$ cat config.mk
export PLATFORM = asap7
export DESIGN_NAME = l2_task_fire_arbiter
export DESIGN_NICKNAME = d
export VERILOG_FILES = /design/src/rtl/l2_task_fire_arbiter.sv
export SDC_FILE = /design/constraint.sdc
export NUM_CORES = 1
export LEC_CHECK = 0
export BUFFER_PORTS_ARGS = -buffer_cell BUFx2_ASAP7_75t_R
export CAP_MARGIN = 20
export CORE_MARGIN = 0.5
export CORE_UTILIZATION = 49
export CORNER = WC
export DETAILED_ROUTE_END_ITERATION = 7
export PLACE_DENSITY_LB_ADDON = 0.3
export SLEW_MARGIN = 20
export SYNTH_ARGS = -nofsm -noshare
export SYNTH_HDL_FRONTEND = slang
export SYNTH_SLANG_ARGS = --single-unit
export TNS_END_PERCENT = 5
$ cat constraint.sdc
# times in ps, capacitances in fF
create_clock -name clk_i -period 466 [get_ports clk_i]
set_clock_uncertainty 5 [all_clocks]
set_input_delay 93.2 -clock clk_i [delete_from_list [all_inputs] [get_ports clk_i]]
set_output_delay 93.2 -clock clk_i [all_outputs]
set_load 10 [all_outputs]
$ cat src/rtl/l2_task_fire_arbiter.sv
// Round-robin arbiter sharing the L2 task-fire port among NUM_REQ DAG schedulers.
// Optional hung-fire watchdog enabled by defining L2_FIRE_WATCHDOG_EN.

package l2_task_fire_arbiter_pkg;

  localparam int MAX_DAG_NUM = 4;

  typedef struct packed {
    logic        pseudo_fire_flag;
    logic [7:0]  dag_id;
    logic [15:0] task_id;
  } task_manager_req_t;

  typedef struct packed {
    logic task_fire_req_ack;
    logic skip_code_transmittion_flag;
    logic task_fire_req_nack;
  } task_manager_resp_t;

endpackage

module l2_task_fire_arbiter
  import l2_task_fire_arbiter_pkg::*;
#(
  parameter int  NUM_REQ        = MAX_DAG_NUM,
  parameter int  TIMEOUT_CYCLES = 1024,
  localparam int IDW            = $clog2(NUM_REQ)
) (
  input  logic               clk_i,
  input  logic               rst_ni,
  input  logic [NUM_REQ-1:0] req_valid_i,
  input  task_manager_req_t  req_i [NUM_REQ],
  output task_manager_resp_t resp_o [NUM_REQ],
  output logic               fire_valid_o,
  output task_manager_req_t  fire_req_o,
  input  task_manager_resp_t fire_resp_i,
  output logic               busy_o,
  output logic [IDW-1:0]     grant_id_o,
  output logic               timeout_o
);

  if (NUM_REQ < 2) begin : g_bad_num_req
    $error("l2_task_fire_arbiter: NUM_REQ must be at least 2");
  end
  if (TIMEOUT_CYCLES < 2) begin : g_bad_timeout
    $error("l2_task_fire_arbiter: TIMEOUT_CYCLES must be at least 2");
  end

  typedef enum logic [1:0] {
    IDLE = 2'd0,
    BUSY = 2'd1,
    RESP = 2'd2
  } state_e;

  state_e             state_q, state_d;
  logic [IDW-1:0]     last_ptr_q;
  logic [IDW-1:0]     grant_q;
  task_manager_req_t  fire_req_q;
  task_manager_resp_t resp_q;

  logic               any_valid;
  logic [IDW-1:0]     winner;
  logic [IDW-1:0]     cand;
  logic               load_grant;
  logic               capture_resp;
  logic               resp_seen;

  assign resp_seen = fire_resp_i.task_fire_req_ack | fire_resp_i.task_fire_req_nack;

  // Rotating priority: scan starts one past the last served requester.
  // NOTE: every variable assigned in always_comb gets a default first so no latch is inferred.
  always_comb begin
    any_valid = 1'b0;
    winner    = '0;
    cand      = last_ptr_q;
    for (int i = 0; i < NUM_REQ; i++) begin
      cand = (cand == IDW'(NUM_REQ - 1)) ? '0 : cand + 1'b1;
      if (!any_valid && req_valid_i[cand]) begin
        any_valid = 1'b1;
        winner    = cand;
      end
    end
  end

`ifdef L2_FIRE_WATCHDOG_EN
  logic [31:0] wd_cnt_q;
  logic        wd_expire;
  logic        timeout_q;
`endif

  always_comb begin
    state_d      = state_q;
    load_grant   = 1'b0;
    capture_resp = 1'b0;
`ifdef L2_FIRE_WATCHDOG_EN
    wd_expire    = 1'b0;
`endif
    unique case (state_q)
      IDLE: begin
        if (any_valid) begin
          load_grant = 1'b1;
          state_d    = BUSY;
        end
      end
      BUSY: begin
        // A real response on the expiry cycle takes precedence over the watchdog.
        if (resp_seen) begin
          capture_resp = 1'b1;
          state_d      = RESP;
        end
`ifdef L2_FIRE_WATCHDOG_EN
        else if (wd_cnt_q == 32'(TIMEOUT_CYCLES - 1)) begin
          wd_expire = 1'b1;
          state_d   = RESP;
        end
`endif
      end
      RESP:    state_d = IDLE;
      default: state_d = IDLE;
    endcase
  end

  // NOTE: sequential state uses non-blocking assignments so every register samples pre-edge values.
  always_ff @(posedge clk_i or negedge rst_ni) begin
    if (!rst_ni) begin
      state_q <= IDLE;
    end else begin
      state_q <= state_d;
    end
  end

  // NOTE: the payload register is reset too, so fire_req_o is defined from the first cycle.
  always_ff @(posedge clk_i or negedge rst_ni) begin
    if (!rst_ni) begin
      last_ptr_q <= IDW'(NUM_REQ - 1);
      grant_q    <= '0;
      fire_req_q <= '0;
      resp_q     <= '0;
    end else begin
      if (load_grant) begin
        grant_q    <= winner;
        fire_req_q <= req_i[winner];
      end
      if (capture_resp) begin
        resp_q <= '{task_fire_req_ack:           fire_resp_i.task_fire_req_ack,
                    skip_code_transmittion_flag: fire_resp_i.skip_code_transmittion_flag,
                    task_fire_req_nack:          fire_resp_i.task_fire_req_nack &
                                                 ~fire_resp_i.task_fire_req_ack};
      end
`ifdef L2_FIRE_WATCHDOG_EN
      if (wd_expire) begin
        resp_q <= '{task_fire_req_ack: 1'b0, skip_code_transmittion_flag: 1'b0,
                    task_fire_req_nack: 1'b1};
      end
`endif
      if (state_q == RESP) begin
        last_ptr_q <= grant_q;
      end
    end
  end

`ifdef L2_FIRE_WATCHDOG_EN
  always_ff @(posedge clk_i or negedge rst_ni) begin
    if (!rst_ni) begin
      wd_cnt_q  <= '0;
      timeout_q <= 1'b0;
    end else begin
      if (load_grant) begin
        wd_cnt_q <= '0;
      end else if (state_q == BUSY) begin
        wd_cnt_q <= wd_cnt_q + 32'd1;
      end
      // Lines up with the RESP cycle that carries the synthesized nack.
      timeout_q <= wd_expire;
    end
  end

  assign timeout_o = timeout_q;
`else
  assign timeout_o = 1'b0;
`endif

  assign fire_valid_o = (state_q == BUSY);
  assign fire_req_o   = (state_q == BUSY) ? fire_req_q : '0;
  assign busy_o       = (state_q != IDLE);
  assign grant_id_o   = grant_q;

  always_comb begin
    for (int i = 0; i < NUM_REQ; i++) begin
      resp_o[i] = '0;
      if ((state_q == RESP) && (grant_q == IDW'(i))) begin
        resp_o[i] = resp_q;
      end
    end
  end

endmodule

Yosys cells after proc, flatten, opt, wreduce, memory -nomap -nowiden

Cells that the tools add are included.

Add/subtract/negate cells: 4
Order comparisons: 5
Equal/unequal tests: 11
Mux-type cells: 35
Bitwise gates (word level): 4
Reduce and logical (&&, ||, !) cells: 14

Operators by type and width:

| cell                                                      | count |
|---|---|
| two-way mux 25 bit                                        | 3 |
| binary-select mux 25 bit (select 2 bit)                   | 1 |
| two-way mux 2 bit                                         | 10 |
| == test 2 bit (second input constant)                     | 7 |
| < comparator 2 x 3 -> 1 bit (second input constant)       | 4 |
| two-way mux 1 bit                                         | 12 |
| two-way mux 3 bit                                         | 4 |
| adder 2 x 1 -> 2 bit (second input constant)              | 4 |
| binary-select mux 1 bit (select 2 bit)                    | 4 |
| logical AND 1 bit                                         | 7 |
| == test 2 x 1 -> 1 bit (second input constant)            | 2 |
| logical NOT 2 bit                                         | 2 |
| case mux 2 bit (2 select lines)                           | 1 |
| greater-or-equal comparator 3 bit (second input constant) | 1 |
| logical NOT 1 bit                                         | 3 |
| inverter 2 -> 3 bit                                       | 1 |
| != test 2 x 1 -> 1 bit (second input constant)            | 1 |
| != test 2 bit (second input constant)                     | 1 |
| AND reduction 2 bit                                       | 1 |
| nonzero test 2 bit                                        | 1 |
| AND 1 bit                                                 | 1 |
| inverter 1 bit                                            | 1 |
| bitwise OR 1 bit                                          | 1 |

Bits in registers: 34
Bits of input ports: 109

Depth between registers and ports, before layout

Gate-level depths: netlist of the first run.

Depth after elaboration: 18
Gate-level depth with buffers: 8

Least setup slack after synthesis of the first run

Ideal clock, no wire load.

Path kind: reg2out
Start: register state_q[1]
End: output resp_o[3] (netlist name)
Data arrival time: 366.3 ps
Data required time: 367.8 ps
Path slack: 1.5 ps
Cell stages (with the launch flop): 6
Buffers on the path: 1
Cells stage by stage: DFFASRHQNx1 BUFx2 INVx1 AND3x1 NAND2x1 NOR2x1

RTL lines:

| item                   | line | RTL |
|---|---|---|
| from (decl)            | 55   | `state_e state_q, state_d;` |
| from (signal assigned) | 128  | `state_q <= state_d;` |
| to (decl)              | 33   | `output task_manager_resp_t resp_o [NUM_REQ],` |

==> results of run 1 <==
[synthesized netlist by cell type (all sizes together)]
library cell / instances / area, um^2
OA211: 1 / 0.117
TIELO: 1 / 0.0437
AND3: 79 / 6.91
DFFASRHQN: 34 / 12.9
OR2: 1 / 0.0875
BUF: 35 / 3.00
NAND2: 8 / 0.758
AO222: 3 / 0.525
AOI221: 1 / 0.204
NAND3: 1 / 0.160
AOI22: 1 / 0.146
TIEHI: 1 / 0.0437
AO21: 34 / 2.99
OA21: 50 / 5.10
AO221: 22 / 3.34
OAI21: 1 / 0.117
OR3: 4 / 0.350
INV: 35 / 1.59
AO32: 1 / 0.117
AND2: 2 / 0.292
AOI21: 2 / 0.233
NOR2: 13 / 1.14
OR4: 1 / 0.102
[area by class of cell]
| cell class | count | area (um^2) |
|---|---|---|
| multi-input combinational | 225 | 23.0 |
| sequential | 34 | 12.9 |
| timing repair buffer | 175 | 14.4 |
| clock buffer | 8 | 0.816 |
| tie | 35 | 1.53 |
| inverter | 35 | 1.60 |
| fill | 480 | 24.2 |
| tap | 66 | 1.92 |
[logic make-up (layout without fill, tap and decap cells)]
family / after synthesis / count (layout) / share of synthesized area (%)
other: 2 / 35 / 0.217
buffers and inverters: 70 / 218 / 11.4
AND/OR/NAND/NOR: 109 / 109 / 24.3
flip-flops: 34 / 34 / 32.0
AO/OA/AOI/OAI: 116 / 116 / 32.0
[where the power goes]
part / leakage, nW / total [mW] / switching, mW / internal, mW
combinational: 579 / 0.443 / 0.256 / 0.186
clock: 13.2 / 0.0445 / 0.0216 / 0.0228
sequential: 79.1 / 0.135 / 0.0183 / 0.116
[stage by stage]
stage	cell area [um^2]	cells	utilization [%]
2_1_floorplan	41.7	364	-
3_3_place_gp	53.1	562	66.0
3_5_place_dp	53.1	562	66.0
4_1_cts	55.2	573	68.7
5_1_grt	56.2	578	69.9
6_report	56.2	578	69.9
[worst max-delay path, stage by stage, from the launching register on]
cell and delay, ps:
DFFASRHQNx1 109, BUFx3 45, NAND2x2 23, OR3x1 48
NOR2x1 31, BUFx6f 44
[worst max-delay path by stage]
stage / start / end / depth (start not counted)
3_3_place_gp: req_valid_i[3] / fire_req_q[11]$_DFFE_PN0P_ / 7
5_1_grt: state_q[0]$_DFFE_PN0P_ / resp_o[7] / 5
2_1_floorplan: state_q[1]$_DFFE_PN0P_ / resp_o[3] / 5
6_report: state_q[0]$_DFFE_PN0P_ / resp_o[7] / 5
4_1_cts: state_q[0]$_DFFE_PN0P_ / resp_o[0] / 5
3_5_place_dp: req_valid_i[3] / fire_req_q[17]$_DFFE_PN0P_ / 7
[metal layers]
metal,up-vias,track usage [%],part of all wire [%]
M1,1506,-,-
M3,347,26.4,50
M4,91,3.62,13
M2,2016,25.5,32
M7,-,0,0
M6,0,0,0
M5,0,3.92,5.2
[flip-flops by register name, indices dropped and copies added, names as in the netlist]
name        cells
fire_req_q     25
resp_q          3
grant_id_o      2
last_ptr_q      2
state_q         2
[timing repair]
item                                    in CTS  in global routing
resized for setup                           55                 15
hold endpoints to repair                     0                  0
pin swaps                                    2                  4
endpoints found under the setup margin      38                 54
setup buffers                                3                  3
==> metrics, run 1 <==
first-pass GRT wire length=1600 um; clock tree sinks=34; cts-stage hold buffer count=0; hold crit path type=in2async; largest net degree at the start of global routing=31; most common cell after layout, fill and taps aside=BUFx2; Worst-Skew Late Latency=76 ps; CP required=368 ps; WS Path Type=reg2out; vias in the first global route=3827; r2r worst-path depth=7; CTS root buffer=BUFx2; Seq/Total Area, Yosys=32.0%; Ports=151; Total Power=0.622 mW; Avg Inst Size Synth=0.122 um^2; Pre-antenna DRT Iters=3; Die X=10.1 um; TritonCTS Buffers=5; failing checks=negative setup slack; Port Buffer Count=149; Startpoint Class=flip-flop; worst r2r src=last_ptr_q[1]$_DFFE_PN1P_; Core Box Area=80.4 um^2; Initial Utilization=50.1%; Post-Syn Instances=331; actual slew at the worst max-slew pin=141 ps; Worst Setup End Kind=primary output; share of layout cells above drive strength 1=50.8%; RSZ-0062 raised after global routing=true; most frequent cells in the layout=BUFx2, AND3x1, OA21x2; outcome=finished, violations left; Fin Setup TNS=-47.5 ps; Netlist cell types=29; DRC Markers=0; # diodes=0; pwr/cell area=11100 nW/um^2; GR Util All Layers=12.2%; max frequency=2100 MHz; Detailed Route WL=1050 um; chip height=10.1 um; Seq cells post-synth=34; Worst-path clk slew=49 ps; worst reg-to-reg setup slack=11 ps; final hold slack=23.1 ps; number of setup violations in the final report=13; leakage power=671 nW; Via density=6.85; Antenna Violating Nets Remaining=0; drt initial violations=89; dpl ws=2.95 ps; worst flop-to-flop path endpoint=fire_req_q[10]$_DFFE_PN0P_; WL M4=133 um; Peak VDD IR=0.00408 V; Final WS setup=-10.4 ps; Congestion Overflow GR=0; Mapped Area=40.3 um^2; crit path time final=476 ps; Slew headroom=55.8%; fin nets=620; max_cap viols=0; P&R area growth vs syn=39.6%; DR vias=3960; synth warn=1; M3 wire len=525 um; worst-path fanout max=4; Final period util=102%; final hold vios=0; H-tree levels=2; routability cong.=0.546; fin. max-slew vios=0; Die ar.=101 um^2; CTS tree=done; row cnt=33; M2 Wirelength=332 um; Max clock buf depth=2; CP arrival=378 ps; HPWL Detailed=768 um; DR WL/cell=1.81 um
Note: power is estimated with default switching activity, not from simulation.
==> inputs of run 2 (changes only) <==
--- a/config.mk
+++ b/config.mk
@@ -11,7 +11,8 @@
 export CORE_UTILIZATION = 49
 export CORNER = WC
 export DETAILED_ROUTE_END_ITERATION = 7
-export PLACE_DENSITY_LB_ADDON = 0.3
+export PLACE_DENSITY = 0.83
+export REMOVE_ABC_BUFFERS = 1
 export SLEW_MARGIN = 20
 export SYNTH_ARGS = -nofsm -noshare
 export SYNTH_HDL_FRONTEND = slang
==> metrics, run 2 (synthesis results as in run 1) <==
drt initial violations=105 (was 89); hold crit path type=in2reg (was in2async); share of layout cells above drive strength 1=50.8% (about the same); DR WL/cell=1.84 um (was 1.81 um); final hold slack=18.3 ps (was 23.1 ps); Final period util=101% (was 102%); Worst-Skew Late Latency=78 ps (was 76 ps); CTS tree=done (unchanged); dpl ws=16.4 ps (was 2.95 ps); Via density=6.84 (was 6.85); first-pass GRT wire length=1670 um (was 1600 um); Max clock buf depth=2 (unchanged); most frequent cells in the layout=BUFx2, AND3x1, OA21x2 (unchanged); row cnt=33 (unchanged); FF+latch area=12.9 um^2 (unchanged); r2r worst-path depth=7 (unchanged); multi-input logic area=23.0 um^2 (unchanged); non-filler instance count after layout=576 (was 578); CP arrival=373 ps (was 378 ps); RSZ-0062 raised after global routing=true (unchanged); Congestion Overflow GR=0 (unchanged); worst-path fanout max=3 (was 4); fin. max-slew vios=0 (unchanged); chip height=10.1 um (unchanged); Worst Setup End Kind=primary output (unchanged); max frequency=2120 MHz (was 2100 MHz); HP Start=fire_resp_i[2]; HPWL Detailed=788 um (was 768 um); actual slew at the worst max-slew pin=156 ps (was 141 ps); Ports=151 (unchanged); most common cell after layout, fill and taps aside=BUFx2 (unchanged); leakage power=676 nW (was 671 nW); Hold Path Depth=2; Antenna Violating Nets Remaining=0 (unchanged); Final WS setup=-5.63 ps (was -10.4 ps); clock tree sinks=34 (unchanged); H-tree levels=2 (unchanged); Fill cells=458 (was 480); worst r2r src=last_ptr_q[1]$_DFFE_PN1P_ (unchanged); number of flip-flops in the largest register=25 (unchanged); number of setup violations in the final report=5 (was 13); CTS root buffer=BUFx2 (unchanged); Pre-antenna DRT Iters=4 (was 3); largest net degree at the start of global routing=33 (was 31); Peak VDD IR=0.00417 V (was 0.00408 V); vias in the first global route=3891 (was 3827); Largest Register=fire_req_q (unchanged); routability cong.=0.594 (was 0.546); DR vias=3937 (was 3960); WS Path Type=reg2out (unchanged); Die X=10.1 um (unchanged); Detailed Route WL=1060 um (was 1050 um); Fin Setup TNS=-12.2 ps (was -47.5 ps); Worst-path clk slew=55 ps (was 49 ps); GR Util All Layers=13.0% (was 12.2%); crit path time final=472 ps (was 476 ps); Initial Utilization=50.1% (unchanged); CP required=368 ps (about the same); Top Registers=fire_req_q: 25 flops, resp_q: 3 flops (unchanged); fin nets=618 (was 620); Die ar.=101 um^2 (unchanged); Startpoint Class=flip-flop (unchanged); pwr/cell area=11100 nW/um^2 (about the same); outcome=finished, violations left (unchanged); TritonCTS Buffers=5 (unchanged); cts-stage hold buffer count=0 (unchanged); Slew headroom=51.3% (was 55.8%); Port Buffer Count=149 (unchanged); DRC Markers=0 (unchanged); post-layout util=69.9% (unchanged); Hold EP=resp_q[0]$_DFFE_PN0P_; max_cap viols=0 (unchanged); # diodes=0 (unchanged); worst reg-to-reg setup slack=13 ps (was 11 ps); number of placed instances, taps included=561 (was 562); Core Box Area=80.4 um^2 (unchanged); worst flop-to-flop path endpoint=fire_req_q[16]$_DFFE_PN0P_ (was fire_req_q[10]$_DFFE_PN0P_); failing checks=negative setup slack (unchanged); final hold vios=0 (unchanged); P&R area growth vs syn=39.6% (unchanged)
## run 2: area by class of cell
class                           instances  area share, %
Multi-Input combinational cell        225           40.9
Timing Repair Buffer                  173           25.6
Sequential cell                        34           22.9
Tap cell                               66           3.43
Inverter                               35           2.88
Tie cell                               35           2.72
Clock buffer                            7           1.38
Clock inverter                          1          0.130
## run 2: report_power, final
group	switching [mW]	total, mW	internal (mW)	leakage (nW)
combinational	0.256	0.442	0.186	583
sequential	0.0195	0.136	0.116	79.1
clock	0.0234	0.0468	0.0234	14.3
## run 2: critical path, stage by stage (launching register included)
cell and delay [ps]:
DFFASRHQNx1 112, INVx2 31, NAND2x2 19, OR3x1 62, NOR2x1 28, BUFx6f 41
## run 2: stage by stage
stage                     cell area (um^2)  power [mW]
after global routing                  56.2       0.645
after floorplan                       38.7       0.462
after detailed placement              53.0       0.552
after global placement                53.0       0.546
after CTS                             55.4       0.614
final                                 56.2       0.625
## run 2: per-layer routing
layer	share of wire [%]	track usage, %	wire [um]	vias up
M1	-	-	-	1502
M7	0	0	0	-
M6	0	0	0	0
M4	14	5.53	151	78
M3	52	27.9	548	337
M2	31	26.7	324	2020
M5	3.3	2.83	35	0
## run 2: worst max path at each step
| stage | slack [ps] | depth (start not counted) | from | to |
|---|---|---|---|---|
| final | -6 | 5 | state_q[1]$_DFFE_PN0P_ | resp_o[1] |
| after detailed placement | 16 | 7 | last_ptr_q[1]$_DFFE_PN1P_ | fire_req_q[17]$_DFFE_PN0P_ |
| after CTS | -4 | 5 | state_q[0]$_DFFE_PN0P_ | resp_o[10] |
| after global placement | 31 | 8 | req_valid_i[1] | fire_req_q[20]$_DFFE_PN0P_ |
| after floorplan | -140 | 3 | state_q[1]$_DFFE_PN0P_ | fire_req_q[12]$_DFFE_PN0P_ |
| after global routing | -21 | 5 | state_q[1]$_DFFE_PN0P_ | resp_o[7] |
## run 2: what timing repair did
action                                  in CTS  in global routing
endpoints found under the setup margin      38                 43
setup buffers                                4                  3
resized for setup                           60                 21
pin swaps                                    2                  1
gates cloned                                 0                  0
hold endpoints to repair                     0                  0
==> inputs of run 3 (changes only) <==
--- a/config.mk
+++ b/config.mk
@@ -8,10 +8,10 @@
 export BUFFER_PORTS_ARGS = -buffer_cell BUFx2_ASAP7_75t_R
 export CAP_MARGIN = 20
 export CORE_MARGIN = 0.5
-export CORE_UTILIZATION = 49
+export CORE_UTILIZATION = 52
 export CORNER = WC
 export DETAILED_ROUTE_END_ITERATION = 7
-export PLACE_DENSITY = 0.83
+export PLACE_DENSITY = 0.87
 export REMOVE_ABC_BUFFERS = 1
 export SLEW_MARGIN = 20
 export SYNTH_ARGS = -nofsm -noshare
==> constraint.sdc (replaced) <==
# times in ps, capacitances in fF
create_clock -name clk_i -period 580 [get_ports clk_i]
set_clock_uncertainty 5 [all_clocks]
set_input_delay 116 -clock clk_i [delete_from_list [all_inputs] [get_ports clk_i]]
set_output_delay 116 -clock clk_i [all_outputs]
set_load 10 [all_outputs]
==> metrics, run 3 (synthesis results as in run 1) <==
DR vias=3876 (was 3937); WL M4=166 um (was 151 um); Port Buffer Count=149 (unchanged); DR WL/cell=1.82 um (was 1.84 um); vias in the first global route=3798 (was 3891); final hold vios=0 (unchanged); CTS root buffer=BUFx2 (unchanged); worst r2r src=last_ptr_q[1]$_DFFE_PN1P_ (unchanged); Worst Setup End Kind=primary output (unchanged); share of layout cells above drive strength 1=48.7% (was 50.8%); crit path time final=547 ps; Die X=9.80 um (was 10.1 um); TritonCTS Buffers=5 (unchanged); worst reg-to-reg setup slack=76 ps (was 13 ps); P&R area growth vs syn=34.2% (was 39.6%); cts repair resizes=0 (was 60); M2 Wirelength=304 um (was 324 um); Antenna Violating Nets Remaining=0 (unchanged); Pre-antenna DRT Iters=4 (unchanged); number of flip-flops in the largest register=25 (unchanged); CTS tree=done (unchanged); worst flop-to-flop path endpoint=fire_req_q[10]$_DFFE_PN0P_ (was fire_req_q[16]$_DFFE_PN0P_); actual slew at the worst max-slew pin=175 ps (was 156 ps); fin nets=609 (was 618); most frequent cells in the layout=BUFx2, AND3x1, OA21x2 (unchanged); max_cap viols=0 (unchanged); HPWL Detailed=774 um (was 788 um); max frequency=1830 MHz; hold crit path type=in2async (was in2reg); GR Util All Layers=12.9% (was 13.0%); worst-path fanout max=19 (was 3); DRC Markers=0 (unchanged); Peak VDD IR=0.00227 V (was 0.00417 V); Worst-Skew Late Latency=76 ps (was 78 ps); Slew headroom=45.2% (was 51.3%); Die ar.=96.0 um^2 (was 101 um^2); Detailed Route WL=1030 um (was 1060 um); Final period util=94.2%; Initial Utilization=53.3% (was 50.1%); H-tree levels=2 (unchanged); number of setup violations in the final report=0 (was 5); number of placed instances, taps included=553 (was 561); largest net degree at the start of global routing=35 (was 33); Max clock buf depth=2 (unchanged); top layer in use=M5 (unchanged); WS Path Type=reg2out (unchanged); Congestion Overflow GR=0 (unchanged); Startpoint Class=flip-flop (unchanged); drt initial violations=68 (was 105); fin. max-slew vios=0 (unchanged); final hold slack=14.9 ps (was 18.3 ps); leakage power=591 nW (was 676 nW); most common cell after layout, fill and taps aside=BUFx2 (unchanged); non-filler instance count after layout=565 (was 576); row cnt=32 (was 33); pwr/cell area=8880 nW/um^2 (was 11100 nW/um^2); Top Registers=fire_req_q: 25 flops, resp_q: 3 flops (unchanged); Via density=6.86 (was 6.84); clock tree sinks=34 (unchanged); CP arrival=426 ps (was 373 ps); CP required=459 ps (was 368 ps); outcome=completed (was finished, violations left); cts-stage hold buffer count=0 (unchanged); first-pass GRT wire length=1630 um (was 1670 um); r2r worst-path depth=6 (was 7); RSZ-0062 raised after global routing=false (was true); Fin Setup TNS=0 ps (was -12.2 ps); Post-CTS Setup Inserts=0 (was 4); chip height=9.80 um (was 10.1 um); Largest Register=fire_req_q (unchanged); M3 wire len=513 um (was 548 um); # diodes=0 (unchanged); Ports=151 (unchanged); Total Power=0.480 mW (was 0.625 mW); Core Box Area=75.6 um^2 (was 80.4 um^2); Worst-path clk slew=51 ps (was 55 ps); routability cong.=0.600 (was 0.594)
run 3: cell types whose count changed in the layout (fill, tap and decap cells not counted), moves of 2 or more:
cell,delta
BUFx2,+29
BUFx6f,-10
INVx2,-2
BUFx4f,-6
NAND2x1,+3
BUFx3,-22
NAND2x2,-3
INVx1,+2
run 3: power by group:
group / switching [mW] / total [mW] / internal (mW)
sequential: 0.0150 / 0.109 / 0.0934
clock: 0.0184 / 0.0368 / 0.0183
combinational: 0.200 / 0.335 / 0.135
total: 0.233 / 0.480 / 0.246
run 3: worst max-delay path by stage:
stage | start | to
6_report | state_q[0]$_DFFE_PN0P_ | fire_req_o[12]
5_1_grt | state_q[0]$_DFFE_PN0P_ | fire_req_o[12]
4_1_cts | state_q[0]$_DFFE_PN0P_ | fire_req_o[12]
3_5_place_dp | req_valid_i[3] | fire_req_q[10]$_DFFE_PN0P_
3_3_place_gp | req_valid_i[1] | fire_req_q[14]$_DFFE_PN0P_
2_1_floorplan | state_q[1]$_DFFE_PN0P_ | fire_req_q[12]$_DFFE_PN0P_
run 3: worst max-delay path, cell delays in order, from the launching register on:
cell         delay (ps)
DFFASRHQNx1         103
INVx1                61
BUFx5                74
AND3x1               48
BUFx2                61
run 3: per-layer routing:
layer	up-vias	track usage [%]
M1	1484	-
M2	1926	25.6
M3	387	27.0
M4	79	6.76
M5	0	3.75
M6	0	0
M7	-	0
run 3: metrics by stage:
step	worst slack, ps	instance area (um^2)	utilization, %
floorplan	-26.4	38.7	-
global placement	67.4	52.3	69.2
detailed placement	64.7	52.5	69.5
CTS	33.9	53.4	70.6
global route	20.1	54.0	71.5
finish	33.4	54.0	71.5
run 3: final cells by class:
cell class / count / area, um^2
clock buffers: 8 / 0.816
flip-flops and latches: 34 / 12.9
inverters: 35 / 1.59
repair buffers: 164 / 12.7
well taps: 64 / 1.87
multi-input cells: 225 / 22.7
tie cells: 35 / 1.53
fillers: 418 / 21.5
